===== config.mk =====
export PLATFORM = ihp-sg13g2
export DESIGN_NAME = riscv_lsu
export DESIGN_NICKNAME = d
export VERILOG_FILES = /design/src/rtl/riscv_pkg.sv /design/src/rtl/riscv_lsu_align.sv /design/src/rtl/riscv_lsu.sv
export SDC_FILE = /design/constraint.sdc
export NUM_CORES = 1
export LEC_CHECK = 0
export ABC_AREA = 1
export BUFFER_PORTS_ARGS = -buffer_cell sg13g2_buf_2
export CAP_MARGIN = 20
export CORE_MARGIN = 24
export CORE_UTILIZATION = 30
export CTS_CLUSTER_DIAMETER = 80
export DETAILED_ROUTE_END_ITERATION = 6
export PLACE_DENSITY = 0.49
export SETUP_SLACK_MARGIN = 0.3
export SLEW_MARGIN = 25
export SYNTH_ARGS = -nofsm -noshare
export SYNTH_HDL_FRONTEND = slang
export SYNTH_HIERARCHICAL = 1
export SYNTH_SLANG_ARGS = --single-unit

===== constraint.sdc =====
create_clock -name i_riscv_lsu_clk -period 1.82 [get_ports i_riscv_lsu_clk]
set_clock_uncertainty 0.2 [all_clocks]
set_input_delay 0.091 -clock i_riscv_lsu_clk [delete_from_list [all_inputs] [get_ports i_riscv_lsu_clk]]
set_output_delay 0.091 -clock i_riscv_lsu_clk [all_outputs]
set_load 0.03 [all_outputs]

===== src/rtl/riscv_pkg.sv =====
// rtl/riscv_pkg.sv - LSU state encoding and funct3 load/store codes
package riscv_pkg;

    typedef enum logic [1:0] {
        LSU_IDLE = 2'd0,
        LSU_BUSY = 2'd1,
        LSU_DONE = 2'd2
    } lsu_state_e;

    localparam logic [2:0] F3_LB  = 3'b000;
    localparam logic [2:0] F3_LH  = 3'b001;
    localparam logic [2:0] F3_LW  = 3'b010;
    localparam logic [2:0] F3_LD  = 3'b011;
    localparam logic [2:0] F3_LBU = 3'b100;
    localparam logic [2:0] F3_LHU = 3'b101;
    localparam logic [2:0] F3_LWU = 3'b110;

    localparam logic [1:0] SZ_B = 2'b00;
    localparam logic [1:0] SZ_H = 2'b01;
    localparam logic [1:0] SZ_W = 2'b10;
    localparam logic [1:0] SZ_D = 2'b11;

endpackage


===== src/rtl/riscv_lsu_align.sv =====
// rtl/riscv_lsu_align.sv - load lane extract/extend and store strobe/shift
module riscv_lsu_align
    import riscv_pkg::*;
#(
    parameter int XLEN = 64
) (
    input  logic [2:0]      ld_funct3,
    input  logic [2:0]      ld_lane,
    input  logic [XLEN-1:0] rdata,
    output logic [XLEN-1:0] ld_data,
    input  logic [1:0]      st_size,
    input  logic [2:0]      st_lane,
    input  logic [XLEN-1:0] wdata,
    output logic [7:0]      st_strb,
    output logic [XLEN-1:0] st_wdata
);
    logic [XLEN-1:0] lane_data;

    assign lane_data = rdata >> {ld_lane, 3'b000};

    // 011 and 111 both fall through to the full doubleword
    always_comb begin
        case (ld_funct3)
            F3_LB:   ld_data = {{(XLEN-8){lane_data[7]}}, lane_data[7:0]};
            F3_LBU:  ld_data = {{(XLEN-8){1'b0}}, lane_data[7:0]};
            F3_LH:   ld_data = {{(XLEN-16){lane_data[15]}}, lane_data[15:0]};
            F3_LHU:  ld_data = {{(XLEN-16){1'b0}}, lane_data[15:0]};
            F3_LW:   ld_data = {{(XLEN-32){lane_data[31]}}, lane_data[31:0]};
            F3_LWU:  ld_data = {{(XLEN-32){1'b0}}, lane_data[31:0]};
            default: ld_data = lane_data;
        endcase
    end

    always_comb begin
        case (st_size)
            SZ_B:    st_strb = 8'h01 << st_lane;
            SZ_H:    st_strb = 8'h03 << st_lane;
            SZ_W:    st_strb = 8'h0F << st_lane;
            default: st_strb = 8'hFF;
        endcase
    end

    assign st_wdata = wdata << {st_lane, 3'b000};
endmodule


===== src/rtl/riscv_lsu.sv =====
// rtl/riscv_lsu.sv - single-outstanding load/store unit; RISCV_LSU_TIMEOUT_EN adds a bus timeout
module riscv_lsu
    import riscv_pkg::*;
#(
    parameter int XLEN           = 64,
    parameter int TIMEOUT_CYCLES = 255
) (
    input  logic            i_riscv_lsu_clk,
    input  logic            i_riscv_lsu_rst_n,
    input  logic            i_riscv_lsu_memread,
    input  logic            i_riscv_lsu_memwrite,
    input  logic [2:0]      i_riscv_lsu_funct3,
    input  logic [XLEN-1:0] i_riscv_lsu_addr,
    input  logic [XLEN-1:0] i_riscv_lsu_wdata,
    input  logic            i_riscv_lsu_flush,
    output logic            o_riscv_lsu_stall,
    output logic [XLEN-1:0] o_riscv_lsu_memload,
    output logic            o_riscv_lsu_misaligned,
    output logic            o_riscv_lsu_accfault,
    output logic            o_riscv_lsu_req,
    output logic            o_riscv_lsu_we,
    output logic [XLEN-1:0] o_riscv_lsu_baddr,
    output logic [XLEN-1:0] o_riscv_lsu_bwdata,
    output logic [7:0]      o_riscv_lsu_bstrb,
    input  logic            i_riscv_lsu_ack,
    input  logic [XLEN-1:0] i_riscv_lsu_rdata,
    input  logic            i_riscv_lsu_err
);
    lsu_state_e      state_q, state_d;
    logic            req_q, we_q, accf_q, kill_q;
    logic [XLEN-1:0] baddr_q, bwdata_q, memload_q;
    logic [7:0]      bstrb_q;
    logic [2:0]      f3_q, lane_q;
    logic            access, mis_cond, start, killed, finish, timeout;
    logic [XLEN-1:0] ld_data, st_wdata;
    logic [7:0]      st_strb;

    riscv_lsu_align #(.XLEN(XLEN)) u_align (
        .ld_funct3 (f3_q),
        .ld_lane   (lane_q),
        .rdata     (i_riscv_lsu_rdata),
        .ld_data   (ld_data),
        .st_size   (i_riscv_lsu_funct3[1:0]),
        .st_lane   (i_riscv_lsu_addr[2:0]),
        .wdata     (i_riscv_lsu_wdata),
        .st_strb   (st_strb),
        .st_wdata  (st_wdata)
    );

    always_comb begin
        case (i_riscv_lsu_funct3[1:0])
            SZ_H:    mis_cond = i_riscv_lsu_addr[0];
            SZ_W:    mis_cond = |i_riscv_lsu_addr[1:0];
            SZ_D:    mis_cond = |i_riscv_lsu_addr[2:0];
            default: mis_cond = 1'b0;
        endcase
    end

    assign access = (state_q == LSU_IDLE) && (i_riscv_lsu_memread || i_riscv_lsu_memwrite)
                    && !i_riscv_lsu_flush;
    assign start  = access && !mis_cond;
    // A flush arriving in the same cycle as the ack still kills the result
    assign killed = kill_q || i_riscv_lsu_flush;
    assign finish = (state_q == LSU_BUSY) && (i_riscv_lsu_ack || timeout);

`ifdef RISCV_LSU_TIMEOUT_EN
    localparam int CW = $clog2(TIMEOUT_CYCLES + 1);
    logic [CW-1:0] tmo_q;

    assign timeout = (state_q == LSU_BUSY) && !i_riscv_lsu_ack
                     && (tmo_q == CW'(TIMEOUT_CYCLES - 1));

    always_ff @(posedge i_riscv_lsu_clk or negedge i_riscv_lsu_rst_n) begin
        if (!i_riscv_lsu_rst_n)         tmo_q <= '0;
        else if (state_q == LSU_BUSY)   tmo_q <= tmo_q + 1'b1;
        else                            tmo_q <= '0;
    end
`else
    assign timeout = 1'b0;
`endif

    always_comb begin
        state_d                = state_q;
        o_riscv_lsu_stall      = 1'b0;
        o_riscv_lsu_misaligned = 1'b0;
        case (state_q)
            LSU_IDLE: begin
                o_riscv_lsu_misaligned = access && mis_cond;
                o_riscv_lsu_stall      = start;
                if (start) state_d = LSU_BUSY;
            end
            LSU_BUSY: begin
                o_riscv_lsu_stall = 1'b1;
                if (finish) state_d = killed ? LSU_IDLE : LSU_DONE;
            end
            default: state_d = LSU_IDLE;
        endcase
    end

    always_ff @(posedge i_riscv_lsu_clk or negedge i_riscv_lsu_rst_n) begin
        if (!i_riscv_lsu_rst_n) begin
            state_q   <= LSU_IDLE;
            req_q     <= 1'b0;
            we_q      <= 1'b0;
            baddr_q   <= '0;
            bwdata_q  <= '0;
            bstrb_q   <= '0;
            memload_q <= '0;
            accf_q    <= 1'b0;
            kill_q    <= 1'b0;
            f3_q      <= '0;
            lane_q    <= '0;
        end else begin
            state_q <= state_d;
            if (start) begin
                req_q    <= 1'b1;
                we_q     <= i_riscv_lsu_memwrite;
                baddr_q  <= {i_riscv_lsu_addr[XLEN-1:3], 3'b000};
                bstrb_q  <= st_strb;
                bwdata_q <= st_wdata;
                f3_q     <= i_riscv_lsu_funct3;
                lane_q   <= i_riscv_lsu_addr[2:0];
                kill_q   <= 1'b0;
            end
            if (state_q == LSU_BUSY && i_riscv_lsu_flush) kill_q <= 1'b1;
            if (finish) begin
                req_q  <= 1'b0;
                kill_q <= 1'b0;
                if (!killed) begin
                    accf_q <= i_riscv_lsu_ack ? i_riscv_lsu_err : 1'b1;
                    if (i_riscv_lsu_ack)
                        memload_q <= i_riscv_lsu_err ? '0 : ld_data;
                end
            end
            if (state_q == LSU_DONE) accf_q <= 1'b0;
        end
    end

    assign o_riscv_lsu_req      = req_q;
    assign o_riscv_lsu_we       = we_q;
    assign o_riscv_lsu_baddr    = baddr_q;
    assign o_riscv_lsu_bwdata   = bwdata_q;
    assign o_riscv_lsu_bstrb    = bstrb_q;
    assign o_riscv_lsu_memload  = memload_q;
    assign o_riscv_lsu_accfault = (state_q == LSU_DONE) && accf_q;
endmodule


---- After elaboration in Yosys (flattened, before gate mapping) ----
Cells that the tools add are included.
storage, ports and cells
  logic and storage cells ................. 71
  register bits after elaboration ......... 209
  output and inout port bits .............. 205
  input port bits ......................... 202
operators by class
  equal/unequal tests ..................... 13
  muxes and demuxes ....................... 19
  reductions and logical operators ........ 22
  bitwise gates (word level) .............. 1
  shift operators ......................... 5
operators with widths
  kind                                                 number
  one-hot mux 64 bit (6 select lines)                  1
  2-to-1 mux 64 bit                                    1
  << shifter 64 x 6 -> 64 bit                          1
  >> shifter 64 x 6 -> 64 bit                          1
  one-hot mux 8 bit (3 select lines)                   1
  2-to-1 mux 1 bit                                     10
  equality test 3 bit, second input constant           3
  << shifter 1 x 3 -> 8 bit, first input constant      1
  << shifter 2 x 3 -> 8 bit, first input constant      1
  << shifter 4 x 3 -> 8 bit, first input constant      1
  logical AND 1 bit                                    7
  equality test 2 bit, second input constant           3
  2-to-1 mux 2 bit                                     3
  equality test 2 x 1 -> 1 bit, second input constant  2
  zero test 2 bit                                      2
  != test 2 bit, second input constant                 2
  one-hot mux 2 bit (2 select lines)                   1
  AND reduction 2 bit                                  2
  nonzero test 2 bit                                   2
  equality test 3 x 1 -> 1 bit, second input constant  1
  equality test 3 x 2 -> 1 bit, second input constant  1
  zero test 3 bit                                      1
  one-hot mux 1 bit (3 select lines)                   1
  AND reduction 3 bit                                  1
  other kinds (8)                                      10

---- Logic depth before layout (Yosys ltp) ----
Gate-level depths: netlist of the first run.
  depth in word-level cells ............... 7
  mapped depth ............................ 13
  mapped depth without buffers ............ 10

---- Hierarchy ----
Netlist of the first run, hierarchy kept.
by module, submodules not included
  module           area an instance (um2)  seq. area each (um2)  times used  cells an instance
  riscv_lsu        16209.8                 10238.7               1           899
  riscv_lsu_align  7097.7                  0.0                   1           793

---- Worst setup path before layout of the first run ----
OpenSTA, ideal clock, no wires.
  path kind ............................... flip-flop to flip-flop
  start ................................... reg lane_q[0]
  end ..................................... reg memload_q[55] (netlist: o_riscv_lsu_memload[55])
  period minus slack after synthesis ...... 1.353 ns
  cell stages (with the launch flop) ...... 14
  setup slack ............................. 0.467 ns
  data required time ...................... 1.492 ns
  setup time .............................. 0.128 ns
  buffers on the path ..................... 4
  data arrival time ....................... 1.025 ns
  cells stage by stage .................... dfrbpq_1 -> buf_8 -> inv_2 -> buf_4 -> nand2_2 -> nand3_1 -> nand3_1 -> a21oi_2 -> nor2_2 -> buf_8 -> buf_8 -> nand3_1 -> nand2_1 -> o21ai_1
between the ends
  word-level cells in the longest chain between the ends .. 3
RTL lines
  element                              line                   RTL
  start: declaration                   riscv_lsu.sv:33        logic [2:0] f3_q, lane_q;
  start signal: assignment             riscv_lsu.sv:122       lane_q <= i_riscv_lsu_addr[2:0];
  >> shifter 64 x 6 -> 64 bit          riscv_lsu_align.sv:19  assign lane_data = rdata >> {ld_lane, 3'b000};
  one-hot mux 64 bit (6 select lines)  riscv_lsu_align.sv:23  case (ld_funct3)
  named net ld_data[55]                riscv_lsu.sv:35        logic [XLEN-1:0] ld_data, st_wdata;
  2-to-1 mux 64 bit                    riscv_lsu.sv:132       memload_q <= i_riscv_lsu_err ? '0 : ld_data;
  end signal: assignment               riscv_lsu.sv:132
  end: declaration                     riscv_lsu.sv:31        logic [XLEN-1:0] baddr_q, bwdata_q, memload_q;
The timed path passes the listed nets, and every way through them passes these cells.
A chain may end at the register's enable or synchronous reset.

---- Worst setup path in the final report of the first run ----
  start ................................... reg lane_q[0]
  end ..................................... reg memload_q[29] (netlist: o_riscv_lsu_memload[29])
Same word-level chain as after synthesis.

==> results of run 1 <==
-- synthesized netlist by cell type (all sizes together) --
master	number	area, sq um
o21ai	342	3100
nand2	336	2460
inv	250	1370
dfrbpq	209	10200
buf	129	2070
a21oi	82	749
nand3	67	608
nor2	66	494
nand2b	62	562
and2	41	372
nor3	33	307
a21o	20	254
a221oi	10	145
mux2	10	181
nor2b	9	85.3
nand3b	8	102
a22oi	7	75.9
and3	7	88.9
nand4	2	21.8
tielo	1	7.26
xor2	1	14.5
-- layout make-up --
cell class	instances	area, sq um	share of cell area
timing repair buffer	802	8240	0.259
sequential	209	10200	0.322
clock inverter	10	65.3	0.00205
tie	3	21.8	0.000684
multi-input combinational	1103	9820	0.309
clock buffer	46	2040	0.0642
inverter	250	1380	0.0434
-- kinds of logic after synthesis --
logic type                count (synthesis)  share of synthesized area
muxes                                    10                    0.00778
other                                     1                   0.000311
DFF                                     209                      0.439
AOI/OAI and AO/OA                       461                      0.186
and+or+nand+nor                         631                      0.219
buffers and inverters                   379                      0.148
xor gates and xnor gates                  1                   0.000623
-- path summary, 6_finish.rpt --
check	end	from
setup / recovery	o_riscv_lsu_memload[29]	lane_q[0]
hold reg to reg	o_riscv_lsu_baddr[62]	o_riscv_lsu_baddr[62]
max in group asynchronous	o_riscv_lsu_memload[15]	i_riscv_lsu_rst_n
min in group asynchronous	o_riscv_lsu_baddr[8]	i_riscv_lsu_rst_n
setup reg to reg	o_riscv_lsu_memload[29]	lane_q[0]
hold / removal	o_riscv_lsu_bwdata[35]	i_riscv_lsu_wdata[27]
-- state kept, by name, summed over array words and instances, names as in the netlist --
signal and count:
lane_q 3, o_riscv_lsu_req 1, kill_q 1, o_riscv_lsu_bstrb 8, o_riscv_lsu_bwdata 64, o_riscv_lsu_baddr 61
state_q 2, accf_q 1, o_riscv_lsu_we 1, o_riscv_lsu_memload 64, f3_q 3
-- stage by stage --
stage | instance area (sq um) | hold WS [ps]
after floorplan | 23300 | -27.7
after global placement | 27100 | 49.9
after detailed placement | 27100 | 56.4
after CTS | 31400 | 1.21
after global routing | 31800 | 31.3
final | 31800 | 51.0
-- power by group through the flow --
stage | Combinational [mW] | Clock (mW) | Sequential [mW]
after global placement | 6.17 | 0 | 8.92
after detailed placement | 6.17 | 0 | 8.93
after CTS | 6.58 | 5.31 | 8.90
after global routing | 7.29 | 5.50 | 9.03
after floorplan | 2.47 | 0 | 10.0
final | 6.74 | 5.25 | 8.89
-- worst reg2reg max path, stage by stage (launching register included) --
cell and delay [ps]:
dfrbpq_2 200, buf_8 90, buf_16 70, buf_16 80
buf_16 80, buf_16 70, buf_8 70, o21ai_1 150
buf_1 110, and2_1 100, nor3_2 40, o21ai_1 110
nand2_1 70, o21ai_1 40
-- per-layer routing --
layer   up-vias  wire (um)
Metal5        -        114
Metal4       10       2220
Metal3      332      33300
Metal2     6487      41500
Metal1     7030          -
-- repair_timing --
item | in CTS | in global routing
pin swaps | 19 | 34
hold endpoints to repair | 115 | 0
setup buffers | 15 | 18
endpoints found under the setup margin | 84 | 120
hold buffers | 104 | 0
gates resized for setup | 60 | 68
==> out/results.ini, run 1 <==
[outcome]
status=completed

[clock_network]
worstSkewPairLatency_ps=260
cts_tree=built
root_buffer=buf_16
clk_pin_slew_worst_paths_ps=20
max-clock-path-buffers=3
h-tree-depth=3
numCtsBuffers=40
numClockSinks=209

[worst_hold_path]
hp-class=in -> reg
hold_path_depth=5

[die]
io_pins=407
dieArea_sq_mm=0.107
num_rows=73
start_util=0.303
die_w_um=327
core_sq_mm=0.0768
taps=0
die_y_um=327

[timing]
rsz0062_at_grt=yes
setup_viol=0
timing.slew.headroom=0.830
finalSetupTns_ps=0
slew_viol_final=0
fin_crit_ps=1590
drv_fanout=0
fmax_mhz=627
postLayoutSetupSlackWorst_ps=226
hold_violations=0
worst_pin_slew_ps=427
fin_crit_sh=0.876

[setup_path]
cp.buffers_inverters=7
cp.required_ps=1760
crit_path_top_delay_cell=dfrbpq_2
endpoint_kind=flop
cp_common_cell=buf_16
crit_path_cell_trace=buf_8 -> buf_16 -> buf_16 -> buf_16 -> buf_16 -> buf_8 -> o21ai_1 -> buf_1 -> and2_1 -> nor3_2 -> o21ai_1 -> nand2_1 -> o21ai_1
ff2ff_path_depth=13
cpPeakStageDelay_ps=200
crit_cells=13
critical_path_class=reg -> reg
critPathMaxFanout=8
regToRegSetupSlack_ps=230
path_delay_family=buffers and inverters
crit_path_start_kind=flop
arrival_ps=1530

[logic_synthesis]
synthCells=1692
syn_avg_cell_area_sq_um=13.8
ys_ff_latch=209
yosysSeqAreaShare=0.439
yosysUniqueCellTypes=32
synth_area_sq_mm=0.0233
ys_warn_count=4

[global_routing]
grt_pass1_vias=14100
use_metal2=0.227
metal4_usage=0.00163
grt_usage=0.0915
grt_busiest_layer=Metal2
gr-usage-metal3=0.145
grt_max_degree=9
gr-total-overflow=0
grt_pass1_wl_um=110000
antenna_found_initial=0

[pwr]
p_switching_mw=6.43
pwr-share-comb=0.323
power_density_mw_per_mm2=656
p_sw_frac=0.308
p_int_mw=14.4
leakage_nw=3020
clockPowerShare=0.252
vdd_ir_drop_max_v=0.0213
seq_power_share=0.426
total_power_mw=20.9

[routing]
ant_nets=0
first_iter_violations=845
drc=0
via_per_inst=5.72
routed_wl_um=77100
num_vias=13900
wl_per_cell_um=31.8
first_pass_iters=5

[placed_design]
gp_congestion=0.592
dp_hpwl_um=64000
place_inst=2230
pre_cts_slack_ps=-74.1
io_buffers=403

[layout]
finalNetCount=2611
final_util=0.414
area_growth_pct=36.5
final_cell_mix=467 x buf_2, 342 x o21ai_1, 320 x nand2_1
diodes=0
final_cells=2423
layout-drive-gt1-share=0.256
fillers=4924
final_common_cell=buf_2

[flow_run]
drv_cap=0

No activity file was read; power rests on OpenSTA's default activity.
==> run 2: changes to the inputs <==
Settings changed: CELL_PAD_IN_SITES_DETAIL_PLACEMENT set to 0, CELL_PAD_IN_SITES_GLOBAL_PLACEMENT set to 1, PLACE_DENSITY 0.49 to 0.62.
==> out/results.ini, run 2 (synthesis gave the netlist of run 1 again) <==
[outcome]
status=completed

[routing]
routed.top_layer=Metal5
metal4WireLength_um=1940
metal2_length_um=40500
wl_per_cell_um=31.9
first_iter_violations=812
first_pass_iters=5
ant_nets=0
routed_wl_um=75600
drc=0
wl_metal3_um=33100
via_per_inst=5.71
num_vias=13600

[clock_network]
cts_tree=built
max-clock-path-buffers=3
numClockSinks=209
clk_pin_slew_worst_paths_ps=20
numCtsBuffers=40
root_buffer=buf_16
h-tree-depth=3
worstSkewPairLatency_ps=260

[die]
num_rows=73
taps=0
io_pins=407
die_w_um=327
start_util=0.303
dieArea_sq_mm=0.107
die_y_um=327
core_sq_mm=0.0768

[setup_path]
critPathMaxFanout=8
arrival_ps=1470
crit_path_start_kind=flop
endpoint_kind=flop
cp.required_ps=1750
critical_path_class=reg -> reg

[placed_design]
dp_hpwl_um=63200
placed_area_sq_mm=0.0269
gp_congestion=0.606
pre_cts_slack_ps=140
io_buffers=403

[flow_run]
drv_cap=0

[timing]
slew_viol_final=0
timing.slew.headroom=0.865
fin_crit_ps=1540
setup_viol=0
fin_crit_sh=0.844
worst_pin_slew_ps=337
hold_violations=0
fmax_mhz=651
finalSetupTns_ps=0
rsz0062_at_grt=yes
drv_fanout=0
postLayoutSetupSlackWorst_ps=284

[global_routing]
grt_usage=0.0901
grt_pass1_wl_um=108000
grt_pass1_vias=13900
grt_max_degree=9
gr-total-overflow=0
antenna_found_initial=0

[worst_hold_path]
hp-class=in -> reg

[layout]
final_common_cell=buf_2
diodes=0
final_cell_mix=455 x buf_2, 342 x o21ai_1, 319 x nand2_1
layout-drive-gt1-share=0.253
final_util=0.406
area_growth_pct=34.0
final_area_sq_mm=0.0312
finalNetCount=2563

[pwr]
leakage_nw=3040
power_density_mw_per_mm2=663
total_power_mw=20.7
vdd_ir_drop_max_v=0.0264

==> run 2: power breakdown <==
part / internal [mW] / switching (mW)
combinational: 2.45 / 4.08
clock: 3.65 / 1.64
sequential: 8.25 / 0.616
==> run 2: metrics by stage <==
stage / cells / hold WS [ps]
floorplan: 1694 / -27.7
global placement: 2210 / 47.1
detailed placement: 2210 / 55.8
CTS: 2358 / 2.25
global route: 2373 / 4.84
finish: 2373 / 26.2
==> run 2: what timing repair did <==
action	4_1_cts	5_1_grt
setup endpoints to repair	61	96
resized for setup	33	86
cloned	0	0
pin swaps	6	38
endpoints found under the hold margin	107	0
hold buffers	93	0
setup buffers	1	15
==> run 2: worst paths after layout <==
kind | cells after the start | slack [ps] | end | startpoint
max in group asynchronous | 5 | 520 | o_riscv_lsu_memload[4] | i_riscv_lsu_rst_n
max | 12 | 280 | o_riscv_lsu_memload[35] | lane_q[0]
min reg2reg | 2 | 90 | o_riscv_lsu_baddr[21] | o_riscv_lsu_baddr[21]
min in group asynchronous | 2 | 320 | o_riscv_lsu_baddr[7] | i_riscv_lsu_rst_n
max reg2reg | 12 | 280 | o_riscv_lsu_memload[35] | lane_q[0]
min | 5 | 30 | o_riscv_lsu_bwdata[51] | i_riscv_lsu_wdata[51]
==> run 2: worst max-delay path: stages (launching register included) <==
cell and delay [ps]:
dfrbpq_2 190, buf_8 90, buf_8 90, buf_16 80, buf_8 80, buf_8 80
nand2_1 40, o21ai_1 70, o21ai_1 210, nand2_1 100, nand3_1 60, nand2_2 70
o21ai_1 40
==> run 2: layout make-up <==
class                   instances  area [sq um]
tie cells                       3          21.8
flip-flops and latches        209         10200
multi-input cells            1103          9770
fillers                      5003         45600
repair buffers                754          7700
clock inverters                 7          49.0
inverters                     250          1380
clock buffers                  47          2070
==> run 2: layer usage <==
| layer | vias up | track usage |
|---|---|---|
| Metal5 | - | 0 |
| Metal4 | 4 | 0.000954 |
| Metal3 | 277 | 0.143 |
| Metal2 | 6344 | 0.225 |
| Metal1 | 6925 | - |
==> run 3: changes to the inputs <==
Clock period 1.82 ns to 1.6 ns, I/O delays scaled along.
==> out/results.ini, run 3 (synthesis gave the netlist of run 1 again) <==
[outcome]
status=completed

[routing]
routed_wl_um=78700
first_iter_violations=755
drc=0
num_vias=14000
wl_per_cell_um=31.5
via_per_inst=5.62
first_pass_iters=4
ant_nets=0

[clock_network]
cts_tree=built
h-tree-depth=3
worstSkewPairLatency_ps=260
numClockSinks=209
clk_pin_slew_worst_paths_ps=20
numCtsBuffers=39
max-clock-path-buffers=3
root_buffer=buf_16

[setup_path]
critical_path_class=reg -> reg
crit_start=lane_q[0]
r2r_start=lane_q[0]
endpoint_kind=flop
crit_path_start_kind=flop
arrival_ps=1540
critPathMaxFanout=6
cp.required_ps=1550

[global_routing]
grt_max_degree=9
grt_usage=0.0918
gr-total-overflow=0
antenna_found_initial=0
grt_pass1_wl_um=110000
grt_pass1_vias=14300

[layout]
fillers=4641
area_growth_pct=53.5
diodes=0
layout-drive-gt1-share=0.313
seqCellArea_sq_mm=0.0102
multi_input_area_sq_mm=0.0101
finalNetCount=2690
final_cell_mix=461 x buf_2, 342 x o21ai_1, 267 x nand2_1
final_common_cell=buf_2

[timing]
slew_viol_final=0
hold_violations=0
timing.slew.headroom=0.886
rsz0062_at_grt=yes
setup_viol=0
fin_crit_ps=1590
fin_crit_sh=0.996
fmax_mhz=627
postLayoutSetupSlackWorst_ps=6.00
drv_fanout=0
worst_pin_slew_ps=287
hold_slack_ps=47.5

[die]
num_rows=73
taps=0
dieArea_sq_mm=0.107
die_w_um=327
core_sq_mm=0.0768
io_pins=407
start_util=0.303
die_y_um=327

[pwr]
leakage_nw=2880
vdd_ir_drop_max_v=0.0141
power_density_mw_per_mm2=690

[flow_run]
drv_cap=0

[placed_design]
dp_hpwl_um=63000
pre_cts_slack_ps=23.5
gp_congestion=0.601
io_buffers=403

[worst_hold_path]
min_from=i_riscv_lsu_funct3[0]
hp-class=in -> reg

## run 3: cell count changes in the layout (fill, tap and decap cells not counted), moves of 11 or more
cell / previous run / this run
buf_1: 164 / 181
nand2_2: 17 / 69
buf_8: 24 / 51
buf_16: 46 / 119
a21oi_2: 16 / 33
buf_4: 19 / 8
dlygate4sd3_1: 93 / 107
a21oi_1: 66 / 49
nand2_1: 319 / 267
## run 3: power breakdown
group          internal (mW)  switching [mW]
Combinational           3.76            4.98
Sequential              9.39           0.697
Clock                   4.02            1.85
Total                   17.2            7.52
## run 3: layer usage
metal,wire (um),share of wire,global-route usage
Metal5,12,0.00015,0
Metal4,2590,0.033,0.00525
Metal3,33900,0.43,0.145
Metal2,42200,0.54,0.225
## run 3: repair_timing
action / 4_1_cts / 5_1_grt
resized for setup: 100 / 317
setup buffers: 47 / 44
endpoints found under the setup margin: 65 / 199
hold buffers: 107 / 0
endpoints found under the hold margin: 137 / 0
gates cloned: 0 / 0
pin swaps: 51 / 123
## run 3: worst paths after layout
| kind | end | slack (ps) | cells past startpoint |
|---|---|---|---|
| worst max-delay path | o_riscv_lsu_memload[39] | 6 | 15 |
| worst min-delay path | o_riscv_lsu_bstrb[7] | 50 | 6 |
| worst max register to register | o_riscv_lsu_memload[39] | 6 | 15 |
| worst min register to register | o_riscv_lsu_bwdata[52] | 80 | 2 |
| max in group asynchronous | o_riscv_lsu_baddr[22] | 680 | 3 |
| min in group asynchronous | o_riscv_lsu_memload[54] | 100 | 2 |
## run 3: critical path, cell delays in order, from the launching register on
cell	delay, ps
dfrbpq_2	230
buf_8	110
nand2_2	40
nand3_1	110
buf_2	110
buf_2	80
buf_2	80
buf_2	70
buf_1	60
buf_1	60
buf_1	60
buf_1	60
nand3_1	40
nand3_1	80
nand2_1	50
o21ai_1	40
## run 3: through the flow
step / util / instances / setup TNS (ps) / instance area (sq um) / total power, mW
6_report: 0.466 / 2499 / 0 / 35800 / 24.7
5_1_grt: 0.466 / 2499 / -373 / 35800 / 25.8
4_1_cts: 0.421 / 2455 / 0 / 32300 / 23.8
3_5_place_dp: 0.359 / 2249 / 0 / 27600 / 17.2
3_3_place_gp: 0.359 / 2249 / 0 / 27600 / 17.2
2_1_floorplan: - / 1694 / 0 / 23400 / 14.2
## run 3: area by class of cell
cell class	count	share of cell area
clock buffer	45	0.0558
tie	3	0.000608
clock inverter	7	0.00147
multi-input combinational	1103	0.282
inverter	250	0.0391
timing repair buffer	882	0.334
sequential	209	0.286
